==> src/rtl/index_table_sequencer.sv <==
// rtl/index_table_sequencer.sv - streams layer mask words through index_table_logic into the index table
module index_table_sequencer #(
  parameter int MEM_BW           = 128,
  parameter int ADDR_WIDTH_MASKS = 11,
  parameter int ADDR_WIDTH_INDEX = 10
) (
  input  logic                        clk,
  input  logic                        rst_in,
  input  logic                        start,
  input  logic [ADDR_WIDTH_MASKS-1:0] mask_base,
  input  logic [ADDR_WIDTH_MASKS:0]   num_masks,
  input  logic                        hold,
  output logic                        masks_re,
  output logic [ADDR_WIDTH_MASKS-1:0] masks_addr,
  output logic                        CE_signal,
  output logic [31:0]                 masks_transferred,
  input  logic                        delayed_CE,
  input  logic [ADDR_WIDTH_MASKS-1:0] delayed_masks_transferred,
  input  logic [31:0]                 activation_rows_total,
  output logic                        index_we,
  output logic [ADDR_WIDTH_INDEX-1:0] index_addr,
  output logic [31:0]                 index_wdata,
  output logic                        busy,
  output logic                        done,
  output logic                        err,
  output logic [31:0]                 layer_rows
);

  localparam int CW = ADDR_WIDTH_MASKS + 1;

  // Mask words pass straight from the SRAM into index_table_logic, so the
  // word width only has to agree between those two blocks.
  if (MEM_BW < 16) begin : g_mem_bw_narrow
  end

  typedef enum logic [1:0] {
    S_IDLE,
    S_ISSUE,
    S_DRAIN,
    S_FIN
  } state_t;

  state_t                      state;
  state_t                      state_nxt;

  logic [ADDR_WIDTH_MASKS-1:0] base_q;
  logic [CW-1:0]               num_q;
  logic [CW-1:0]               half_num;
  logic [CW-1:0]               rd_cnt;
  logic [CW-1:0]               wr_cnt;
  logic                        err_q;
  logic [31:0]                 base_total;
  logic [31:0]                 last_wdata;
  logic [31:0]                 last_total;

  logic                        start_ok;
  logic                        start_bad;
  logic                        wr_hit;
  logic                        wr_done;
  logic [ADDR_WIDTH_MASKS-1:0] pair_idx;
  logic [31:0]                 rebased;

  assign half_num = num_q >> 1;

  // State register
  always_ff @(posedge clk) begin
    if (rst_in) begin
      state <= S_IDLE;
    end else begin
      state <= state_nxt;
    end
  end

  // Next state, read issue and the combinational index-table write path
  always_comb begin
    state_nxt   = state;
    masks_re    = 1'b0;
    masks_addr  = '0;
    index_we    = 1'b0;
    index_addr  = '0;
    index_wdata = '0;
    start_ok    = 1'b0;
    start_bad   = 1'b0;
    busy        = (state == S_ISSUE) || (state == S_DRAIN);
    done        = (state == S_FIN);
    err         = (state == S_FIN) && err_q;

    // Only the odd word of a pair closes it, so only odd words write.
    pair_idx = delayed_masks_transferred >> 1;
    rebased  = activation_rows_total - base_total;
    wr_hit   = delayed_CE && delayed_masks_transferred[0] &&
               ((state == S_ISSUE) || (state == S_DRAIN));
    if (wr_hit) begin
      index_we    = 1'b1;
      index_addr  = ADDR_WIDTH_INDEX'(pair_idx);
      index_wdata = rebased;
    end

    // A write landing this cycle counts toward completion immediately.
    if (wr_hit) begin
      wr_done = ((wr_cnt + CW'(1)) == half_num);
    end else begin
      wr_done = (wr_cnt == half_num);
    end

    case (state)
      S_IDLE: begin
        if (start) begin
          if ((num_masks == '0) || num_masks[0]) begin
            start_bad = 1'b1;
            state_nxt = S_FIN;
          end else begin
            start_ok  = 1'b1;
            state_nxt = S_ISSUE;
          end
        end
      end
      S_ISSUE: begin
        if (!hold) begin
          masks_re   = 1'b1;
          masks_addr = base_q + rd_cnt[ADDR_WIDTH_MASKS-1:0];
          if (rd_cnt == (num_q - CW'(1))) begin
            state_nxt = S_DRAIN;
          end
        end
      end
      S_DRAIN: begin
        if (wr_done) begin
          state_nxt = S_FIN;
        end
      end
      S_FIN: begin
        state_nxt = S_IDLE;
      end
      default: begin
        state_nxt = S_IDLE;
      end
    endcase
  end

  // Run configuration, read/write counters and the reject flag
  always_ff @(posedge clk) begin
    if (rst_in) begin
      base_q <= '0;
      num_q  <= '0;
      rd_cnt <= '0;
      wr_cnt <= '0;
      err_q  <= 1'b0;
    end else begin
      if (start_bad) begin
        err_q <= 1'b1;
      end
      if (start_ok) begin
        base_q <= mask_base;
        num_q  <= num_masks;
        rd_cnt <= '0;
        wr_cnt <= '0;
        err_q  <= 1'b0;
      end else begin
        if (masks_re) begin
          rd_cnt <= rd_cnt + CW'(1);
        end
        if (index_we) begin
          wr_cnt <= wr_cnt + CW'(1);
        end
      end
    end
  end

  // Read-return stage: SRAM data is valid one cycle after masks_re
  always_ff @(posedge clk) begin
    if (rst_in) begin
      CE_signal         <= 1'b0;
      masks_transferred <= '0;
    end else begin
      CE_signal <= masks_re;
      if (masks_re) begin
        masks_transferred <= 32'(rd_cnt);
      end
    end
  end

  // Track the last write and rebase the running total at the end of a good layer
  always_ff @(posedge clk) begin
    if (rst_in) begin
      last_wdata <= '0;
      last_total <= '0;
      layer_rows <= '0;
      base_total <= '0;
    end else begin
      if (index_we) begin
        last_wdata <= index_wdata;
        last_total <= activation_rows_total;
      end
      if ((state == S_FIN) && !err_q) begin
        layer_rows <= last_wdata;
        base_total <= last_total;
      end
    end
  end

endmodule

==> config.mk <==
export PLATFORM = asap7
export DESIGN_NAME = index_table_sequencer
export DESIGN_NICKNAME = d
export VERILOG_FILES = /design/src/rtl/index_table_sequencer.sv
export SDC_FILE = /design/constraint.sdc
export NUM_CORES = 1
export LEC_CHECK = 0
export ABC_AREA = 1
export ABC_CLOCK_PERIOD_IN_PS = 470
export BUFFER_PORTS_ARGS = -buffer_cell BUFx2_ASAP7_75t_R
export CAP_MARGIN = 20
export CORE_ASPECT_RATIO = 0.7
export CORE_MARGIN = 1
export CORE_UTILIZATION = 32
export CORNER = TC
export DETAILED_ROUTE_END_ITERATION = 7
export SKIP_LAST_GASP = 1
export SLEW_MARGIN = 20
export SYNTH_ARGS = -nofsm -noshare
export SYNTH_HDL_FRONTEND = slang
export SYNTH_SLANG_ARGS = --single-unit
export TNS_END_PERCENT = 1
==> constraint.sdc <==
# times in ps, capacitances in fF
create_clock -name clk -period 470 [get_ports clk]
set_clock_uncertainty 10 [all_clocks]
set_input_delay 94 -clock clk [delete_from_list [all_inputs] [get_ports clk]]
set_output_delay 94 -clock clk [all_outputs]
set_load 1 [all_outputs]
==> results.sh, run 1 <==
export IMPL_outcome="finished with violations"
export IMPL_violations="negative setup slack"
export IMPL_seqPwrFrac=0.384
export IMPL_relSlewSlack=0.166
export IMPL_crit_chain="NOR2x1 > FAx1 > INVx1 > OR3x1 > NAND2x1 > NAND2x1 > NAND2x1 > INVx1 > OAI21x1 > BUFx3 > XOR2x2 > NOR2x1 > BUFx2"
export IMPL_slew_viol_final=0
export IMPL_critPathKind="flip-flop to primary output"
export IMPL_pwr_share_clk=0.333
export IMPL_drt_iter0_drc=274
export IMPL_wl_per_cell_um=2.12
export IMPL_fin_setup_tns_ps=-1028
export IMPL_tightest_slew_ps=267
export IMPL_wl_m3_um=1570
export IMPL_hold_class="input port to flip-flop"
export IMPL_crit_path_end_kind="primary output"
export IMPL_async_flop_share=0
export IMPL_ys_warn_count=1
export IMPL_drt_wl_total_um=3960
export IMPL_ys_seq_area_frac=0.317
export IMPL_fp_row_count=72
export IMPL_cts_buffer_depth=2
export IMPL_clkLatencyLatePin_ps=87
export IMPL_synth_top_area_share=0.317
export IMPL_timing_final_crit_share=1.12
export IMPL_p_leak_uw=0.189
export IMPL_crit_family="simple AND/OR/NAND/NOR gates"
export IMPL_hpwl_um=3130
export IMPL_gp_congestion=0.563
export IMPL_max_stage_delay_ps=63
export IMPL_totalPowerFinal_uw=1500
export IMPL_combPwrFrac=0.284
export IMPL_grt_start_max_net_pins=100
export IMPL_final_util=0.369
export IMPL_dp_slack_ps=-13.5
export IMPL_grt_pass1_vias=11500
export IMPL_crit_path_start_kind="flip-flop"
export IMPL_ir_drop_mv=2.80
export IMPL_io_buffers=173
export IMPL_synth_distinct_cells=36
export IMPL_post_route_drc_count=0
export IMPL_ys_top_cells_by_area="DFFHQNx1 32%, NAND2x1 10%, OA211x2 7.7%, XOR2x2 6.5%, AND2x2 5.7%"
export IMPL_via_count=12700
export IMPL_finalWorstSetupSlack_ps=-56.2
export IMPL_dr_wl_m4_um=346
export IMPL_setup_viol=31
export IMPL_p_per_area_mw_per_mm2=7490
export IMPL_top_layer="M5"
export IMPL_synth_area_um2=176
export IMPL_cts_inserted_buffers=17
export IMPL_arrival_ps=422
export IMPL_start_util=0.323
export IMPL_synth_area_per_cell_um2=0.117
export IMPL_vias_per_cell=6.82
export IMPL_layout_drive_gt1_share=0.389
export IMPL_root_buffer="BUFx8"
export IMPL_synth_top_cells_by_count="219 x INVx1, 208 x NAND2x1, 191 x DFFHQNx1"
export IMPL_fp_dieW_um=30.0
export IMPL_cts_sinks=191
export IMPL_dieHeight_um=21.6
export IMPL_fp_coreArea_um2=544
export IMPL_max_cap_viol_count=0
export IMPL_die_area_um2=648
export IMPL_grtUsageTotal=0.0742
export IMPL_cp_slowest_cell="DFFHQNx1"
export IMPL_drt_pass1_iter_count=4
export IMPL_ys_ff_latch=191
export IMPL_grt_ovfl_total=0
export IMPL_sw_frac_of_total=0.326
export IMPL_fin_nets=1743
export IMPL_synthToLayoutAreaGrowth_pct=14.2
export IMPL_clk_pin_slew_ps=15
export IMPL_wl_m2_um=1840
export IMPL_io_pins=194
export IMPL_cts_tree="done"
export IMPL_synth_main_ff_cell="DFFHQNx1"
export IMPL_synth_top_cell_by_area="DFFHQNx1"
export IMPL_yosysMostFrequentCell="INVx1"
export IMPL_hold_ws_ps=32.4
export IMPL_rsz0062_at_grt="true"
export IMPL_diodes=0
export IMPL_netlist_instances=1499
export IMPL_antenna_left=0
export IMPL_max_freq_mhz=1900
export IMPL_worst_path_most_repeated_cell="NAND2x1"
export IMPL_path_buf_inv=4
export IMPL_crit_fanout=3
export IMPL_post_cts_resized=0
export IMPL_hold_viol=0
export IMPL_htree_levels=4
export IMPL_p_int_uw=1010
export IMPL_power_switching_uw=491
export IMPL_grt_pass1_wl_um=6020
export IMPL_period_needed_ps=526
export IMPL_required_ps=366
-- routing by layer --
layer,global-route usage,vias to the layer above
M5,0.0275,0
M7,0,-
M2,0.191,6827
M3,0.120,616
M1,-,5128
M6,0,0
M4,0.0288,156
-- stage by stage --
step           cells  cell area [µm²]
2_1_floorplan   1518              177
3_3_place_gp    1832              193
3_5_place_dp    1832              193
4_1_cts         1865              201
5_1_grt         1865              201
6_report        1865              201
-- path summary, 6_finish.rpt --
path                       start              end  slack [ps]  cells after the start
setup / recovery   base_total[0]  index_wdata[16]         -56                     13
hold / removal     mask_base[10]       base_q[10]          32                      2
setup reg to reg        state[1]         state[0]          79                     13
hold reg to reg   last_wdata[26]   last_wdata[26]          59                      2
-- cells in the final DEF (no fill, tap or decap), types with 2 or more instances in the layout --
master          n
NAND2x1       208
NOR3x1          8
INVx3           2
OAI21x1        49
INVx6           2
NOR2x2          3
OA211x2       116
AO21x1         97
BUFx2         175
DFFHQNx1      191
CKINVDCx6p67    2
NOR2x1         91
INVx5           3
BUFx16f        16
OR4x1           2
INVx1         218
INVx8           3
OR2x2           8
TIELOx1        20
NAND3x1        11
OA21x2         64
BUFx6f          3
AOI211x1        3
XOR2x2         71
BUFx10          2
AND3x1         39
NAND2x2         5
AND4x1          3
MAJx2           2
BUFx3          48
XNOR2x2         7
AND2x2        114
OR3x1          10
AOI21x1        77
-- registers in the layout, summed over array words and instances, names as in the netlist, 12 cells and up --
register,cells
masks_transferred,12
base_total,32
last_total,32
layer_rows,32
last_wdata,32
rd_cnt,12
wr_cnt,12
num_q,12
-- timing repair --
| item | 4_1_cts | 5_1_grt |
|---|---|---|
| pin swaps | 1 | 1 |
| setup endpoints to repair | 33 | 38 |
| setup buffers | 1 | 0 |
| hold buffers | 0 | 0 |
-- logic make-up (layout without fill, tap and decap cells) --
| group | count (synthesis) | after routing | share of synthesized area |
|---|---|---|---|
| DFF | 191 | 191 | 0.317 |
| other | 1 | 20 | 0.000249 |
| buffers and inverters | 314 | 480 | 0.0952 |
| and+or+nand+nor | 504 | 504 | 0.263 |
| adders and majority gates | 3 | 3 | 0.00265 |
| AOI/OAI and AO/OA | 408 | 408 | 0.251 |
| xor gates and xnor gates | 78 | 78 | 0.0712 |
-- final cells by class --
| type | count | area [µm²] |
|---|---|---|
| Clock buffer | 19 | 5.45 |
| Clock inverter | 13 | 2.67 |
| Fill cell | 2690 | 343 |
| Inverter | 222 | 9.83 |
| Multi-Input combinational cell | 993 | 103 |
| Sequential cell | 191 | 55.7 |
| Tap cell | 181 | 5.28 |
| Tie cell | 20 | 0.875 |
| Timing Repair Buffer | 226 | 17.7 |
-- power by group through the flow --
| stage | combinational (µW) | sequential (µW) | clock, µW |
|---|---|---|---|
| after CTS | 427 | 578 | 509 |
| after global routing | 448 | 578 | 526 |
| after floorplan | 356 | 587 | 0 |
| after global placement | 423 | 593 | 0 |
| after detailed placement | 426 | 593 | 0 |
| final | 426 | 577 | 501 |
Power figures use the tool's default switching activity.
==> run 2, diff against run 1 <==
--- a/config.mk
+++ b/config.mk
@@ -13,7 +13,9 @@
 export CORE_MARGIN = 1
 export CORE_UTILIZATION = 32
 export CORNER = TC
+export CTS_BUF_LIST = BUFx8_ASAP7_75t_R
 export DETAILED_ROUTE_END_ITERATION = 7
+export MAX_ROUTING_LAYER = M5
 export SKIP_LAST_GASP = 1
 export SLEW_MARGIN = 20
 export SYNTH_ARGS = -nofsm -noshare
==> run 2 against run 1 <==
Largest cell class unchanged. Highest routed layer unchanged. Global-route usage up 2.1 points. Maximum frequency grew 2.9%. Flip-flop and latch count did not move. Setup slack improved by 15 ps. The flow still finishes with violations (negative setup slack). Die area stayed put. Combinational power about the same. Non-clock buffer count increased by 2. Total power shrank 9.5%. Design area down 0.70%.
==> results.sh, run 2 (same netlist as run 1, synthesis figures left out) <==
export IMPL_n_fill_cell=2655
export IMPL_cts_inserted_buffers=17
export IMPL_antenna_left=0
export IMPL_die_area_um2=648
export IMPL_root_buffer="BUFx8"
export IMPL_slew_viol_final=0
export IMPL_r2r_start="base_total[0]"
export IMPL_max_cap_viol_count=0
export IMPL_hold_end="base_q[1]"
export IMPL_reg2reg_depth=15
export IMPL_start_util=0.323
export IMPL_fin_area_um2=199
export IMPL_fin_nets=1745
export IMPL_hold_ws_ps=45.3
export IMPL_grt_pass1_wl_um=6030
export IMPL_arrival_ps=407
export IMPL_fp_row_count=72
export IMPL_clk_pin_slew_ps=22
export IMPL_tightest_slew_ps=179
export IMPL_hold_path_startpoint="mask_base[1]"
export IMPL_hold_viol=0
export IMPL_drt_pass1_iter_count=4
export IMPL_io_buffers=173
export IMPL_htree_levels=4
export IMPL_crit_path_start_kind="flip-flop"
export IMPL_timing_final_crit_share=1.09
export IMPL_wl_m3_um=1590
export IMPL_final_util=0.367
export IMPL_crit_fanout=3
export IMPL_finalWorstSetupSlack_ps=-41.5
export IMPL_hpwl_um=3120
export IMPL_p_leak_uw=0.185
export IMPL_relSlewSlack=0.442
export IMPL_cts_buffer_depth=2
export IMPL_ir_drop_mv=2.52
export IMPL_p_per_area_mw_per_mm2=6830
export IMPL_fp_dieW_um=30.0
export IMPL_setup_viol=27
export IMPL_grt_start_max_net_pins=100
export IMPL_period_needed_ps=511
export IMPL_min_path_cells=2
export IMPL_clkLatencyLatePin_ps=69
export IMPL_drt_iter0_drc=204
export IMPL_required_ps=366
export IMPL_diodes=0
export IMPL_startpoint="base_total[0]"
export IMPL_wl_m2_um=1870
export IMPL_grt_ovfl_total=0
export IMPL_dieHeight_um=21.6
export IMPL_post_route_drc_count=0
export IMPL_r2r_setup_slack_ps=70
export IMPL_fin_setup_tns_ps=-677
export IMPL_cts_sinks=191
export IMPL_outcome="finished with violations"
export IMPL_max_freq_mhz=1960
export IMPL_hold_class="input port to flip-flop"
export IMPL_wl_per_cell_um=2.11
export IMPL_r2r_end="last_wdata[16]"
export IMPL_dr_wl_m4_um=312
export IMPL_via_count=12800
export IMPL_top_layer="M5"
export IMPL_cts_tree="done"
export IMPL_grtUsageTotal=0.0956
export IMPL_critPathKind="flip-flop to primary output"
export IMPL_seqCellArea_um2=55.7
export IMPL_vias_per_cell=6.83
export IMPL_final_common_cell="INVx1"
export IMPL_final_cell_mix="217 x INVx1, 208 x NAND2x1, 191 x DFFHQNx1"
export IMPL_violations="negative setup slack"
export IMPL_crit_path_end_kind="primary output"
export IMPL_dpl_cell_area_um2=193
export IMPL_fp_coreArea_um2=544
export IMPL_multi_input_area_um2=103
export IMPL_layout_drive_gt1_share=0.390
export IMPL_gp_congestion=0.614
export IMPL_synthToLayoutAreaGrowth_pct=13.4
export IMPL_drt_wl_total_um=3950
export IMPL_grt_pass1_vias=11400
export IMPL_rsz0062_at_grt="true"
export IMPL_io_pins=194
[run 2: changes by cell type in the layout (fill, tap and decap cells not counted), sizes merged]
| cell | before | now |
|---|---|---|
| BUF | 245 | 246 |
| CKINVDC | 5 | 8 |
| INV | 230 | 228 |
[run 2: area by class of cell]
| class | instances | share of cell area |
|---|---|---|
| Inverter | 222 | 0.0494 |
| Sequential cell | 191 | 0.279 |
| Multi-Input combinational cell | 993 | 0.518 |
| Timing Repair Buffer | 228 | 0.0895 |
| Tap cell | 181 | 0.0265 |
| Clock buffer | 18 | 0.0158 |
| Tie cell | 20 | 0.00439 |
| Clock inverter | 14 | 0.0168 |
[run 2: what timing repair did]
action / CTS / global route
gates resized for setup: 0 / 2
hold buffers: 0 / 0
pin swaps: 0 / 7
setup buffers: 0 / 3
endpoints found under the setup margin: 25 / 33
[run 2: layer usage]
metal	GRT usage	up-vias
M4	0.0248	156
M5	0.0223	0
M1	-	5132
M6	-	0
M7	-	-
M2	0.194	6955
M3	0.121	511
[run 2: how the worst max path moves through the flow]
| stage | end | slack, ps | cells after the start |
|---|---|---|---|
| 3_5_place_dp | index_wdata[16] | -12 | 14 |
| 4_1_cts | index_wdata[16] | -45 | 13 |
| 2_1_floorplan | index_wdata[24] | 27 | 13 |
| 5_1_grt | index_wdata[16] | -59 | 13 |
| 6_report | index_wdata[16] | -41 | 13 |
| 3_3_place_gp | index_wdata[16] | -12 | 14 |
[run 2: report_power, final]
| group | switching, µW | leakage [µW] | internal (µW) |
|---|---|---|---|
| combinational | 228 | 0.136 | 200 |
| sequential | 30.8 | 0.0422 | 542 |
| clock | 208 | 0.00651 | 153 |
[run 2: metrics by stage]
stage / std cells / setup slack, ps / power, µW
detailed placement: 1832 / -12.0 / 1020
finish: 1867 / -41.5 / 1360
global placement: 1832 / -12.0 / 1020
floorplan: 1518 / 27.0 / 942
global route: 1867 / -59.0 / 1410
CTS: 1864 / -45.3 / 1370
[run 2: critical path: stages, from the launching register on]
cell and delay (ps):
DFFHQNx1 64, NOR2x1 25, FAx1 26, INVx1 17, OR3x1 35, NAND2x1 20, NAND2x1 12, NAND2x1 22
INVx2 13, OAI21x1 21, BUFx3 22, XOR2x2 26, NOR2x1 13, BUFx3 21
==> run 3, diff against run 2 <==
--- a/config.mk
+++ b/config.mk
@@ -6,7 +6,7 @@
 export NUM_CORES = 1
 export LEC_CHECK = 0
 export ABC_AREA = 1
-export ABC_CLOCK_PERIOD_IN_PS = 470
+export ABC_CLOCK_PERIOD_IN_PS = 452
 export BUFFER_PORTS_ARGS = -buffer_cell BUFx2_ASAP7_75t_R
 export CAP_MARGIN = 20
 export CORE_ASPECT_RATIO = 0.7
==> constraint.sdc (replaced) <==
# times in ps, capacitances in fF
create_clock -name clk -period 452 [get_ports clk]
set_clock_uncertainty 10 [all_clocks]
set_input_delay 90.4 -clock clk [delete_from_list [all_inputs] [get_ports clk]]
set_output_delay 90.4 -clock clk [all_outputs]
set_load 1 [all_outputs]
==> run 3 against run 2 <==
Routed wire length up 1.2%. Global-route usage up 0.18 points. The flow still finishes with violations (negative setup slack). Total power up 4.1%. Flip-flop and latch count unchanged. Worst hold slack worse by 11 ps. Via count down 0.24%. Non-clock buffer count up 17.
==> results.sh, run 3 (same netlist as run 1, synthesis figures left out) <==
export IMPL_combPwrFrac=0.318
export IMPL_max_freq_mhz=1910
export IMPL_final_common_cell="INVx1"
export IMPL_r2r_end="last_wdata[16]"
export IMPL_synthToLayoutAreaGrowth_pct=14.1
export IMPL_hold_class="input port to flip-flop"
export IMPL_cts_setup_buffers=0
export IMPL_dpl_cell_count=1852
export IMPL_hold_path_startpoint="mask_base[9]"
export IMPL_wl_m2_um=1900
export IMPL_fp_dieW_um=30.0
export IMPL_r2r_start="base_total[0]"
export IMPL_cts_sinks=191
export IMPL_start_util=0.323
export IMPL_clk_pin_slew_ps=22
export IMPL_post_cts_resized=0
export IMPL_layout_drive_gt1_share=0.395
export IMPL_p_per_area_mw_per_mm2=7070
export IMPL_post_route_drc_count=0
export IMPL_reg2reg_depth=14
export IMPL_crit_path_start_kind="flip-flop"
export IMPL_grtUsageTotal=0.0974
export IMPL_wl_m3_um=1580
export IMPL_cts_inserted_buffers=17
export IMPL_required_ps=352
export IMPL_tightest_slew_ps=176
export IMPL_dr_wl_m4_um=307
export IMPL_htree_levels=4
export IMPL_drt_wl_total_um=4000
export IMPL_cts_buffer_depth=2
export IMPL_rsz0062_at_grt="true"
export IMPL_ir_drop_mv=2.07
export IMPL_fin_setup_tns_ps=-1143
export IMPL_clkLatencyLatePin_ps=76
export IMPL_final_util=0.369
export IMPL_stdcell_count=1884
export IMPL_grt_start_max_net_pins=114
export IMPL_relSlewSlack=0.449
export IMPL_setup_viol=33
export IMPL_diodes=0
export IMPL_sw_frac_of_total=0.344
export IMPL_seqPwrFrac=0.420
export IMPL_grt_ovfl_total=0
export IMPL_hold_viol=0
export IMPL_timing_final_crit_share=1.16
export IMPL_slew_viol_final=0
export IMPL_final_cell_mix="220 x INVx1, 208 x NAND2x1, 191 x DFFHQNx1"
export IMPL_hold_end="base_q[9]"
export IMPL_root_buffer="BUFx8"
export IMPL_die_area_um2=648
export IMPL_power_switching_uw=488
export IMPL_fin_area_um2=201
export IMPL_gp_congestion=0.617
export IMPL_drt_iter0_drc=257
export IMPL_grt_pass1_wl_um=6070
export IMPL_critPathKind="flip-flop to primary output"
export IMPL_period_needed_ps=523
export IMPL_io_buffers=173
export IMPL_violations="negative setup slack"
export IMPL_crit_path_end_kind="primary output"
export IMPL_drt_pass1_iter_count=4
export IMPL_vias_per_cell=6.75
export IMPL_outcome="finished with violations"
export IMPL_pwr_share_clk=0.261
export IMPL_fin_nets=1762
export IMPL_crit_fanout=3
export IMPL_wl_per_cell_um=2.12
export IMPL_p_int_uw=929
export IMPL_max_cap_viol_count=0
export IMPL_arrival_ps=422
export IMPL_p_leak_uw=0.187
export IMPL_dpl_cell_area_um2=194
export IMPL_fp_coreArea_um2=544
export IMPL_antenna_left=0
export IMPL_via_count=12700
export IMPL_hpwl_um=3170
export IMPL_min_path_cells=2
export IMPL_dieHeight_um=21.6
export IMPL_io_pins=194
export IMPL_r2r_setup_slack_ps=63
export IMPL_fp_row_count=72
export IMPL_cts_tree="done"
export IMPL_finalWorstSetupSlack_ps=-70.7
export IMPL_grt_pass1_vias=11400
run 3: layer usage:
layer | global-route usage | part of all wire | vias to the layer above
M1 | - | - | 5166
M2 | 0.193 | 0.47 | 6830
M3 | 0.121 | 0.39 | 551
M4 | 0.0274 | 0.077 | 176
M5 | 0.0295 | 0.054 | 0
M6 | - | 0 | 0
M7 | - | 0 | -
run 3: critical path, cell delays in order (launching register included):
cell	delay, ps
DFFHQNx1	64
NOR2x1	25
FAx1	25
INVx1	17
OR3x1	37
NAND2x1	18
NAND2x1	12
NAND2x1	18
INVx1	17
OAI21x1	23
BUFx3	24
XOR2x2	26
NOR2x1	13
BUFx2	24
run 3: cell type report:
| type | count | area [µm²] |
|---|---|---|
| fill | 2636 | 343 |
| multi-input combinational | 993 | 103 |
| sequential | 191 | 55.7 |
| timing repair buffer | 245 | 19.4 |
| inverter | 222 | 9.83 |
| tap | 181 | 5.28 |
| clock inverter | 15 | 3.19 |
| clock buffer | 17 | 2.97 |
| tie | 20 | 0.875 |
run 3: power groups by stage:
stage               clock [µW]  combinational [µW]  sequential [µW]
finish                     370                 451              595
global route               395                 474              598
CTS                        379                 452              596
detailed placement           0                 452              617
global placement             0                 448              616
floorplan                    0                 370              610
run 3: timing repair:
item	4_1_cts	5_1_grt
hold endpoints to repair	0	0
setup endpoints to repair	35	38
hold buffers	0	0
pin swaps	0	0
run 3: how the worst max path moves through the flow:
stage,from,endpoint,slack [ps],cells past startpoint
floorplan,activation_rows_total[1],index_wdata[24],16,13
global placement,activation_rows_total[0],index_wdata[16],-25,14
detailed placement,activation_rows_total[0],index_wdata[16],-30,14
CTS,base_total[0],index_wdata[16],-68,13
global route,base_total[0],index_wdata[16],-93,13
finish,base_total[0],index_wdata[16],-71,13
run 3: per-stage QoR:
stage	hold slack [ps]	setup WS, ps	power (µW)
2_1_floorplan	56.8	16.2	980
3_3_place_gp	58.1	-25.4	1060
3_5_place_dp	58.6	-30.3	1070
4_1_cts	35.4	-67.6	1430
5_1_grt	27.7	-93.4	1470
6_report	34.3	-70.7	1420
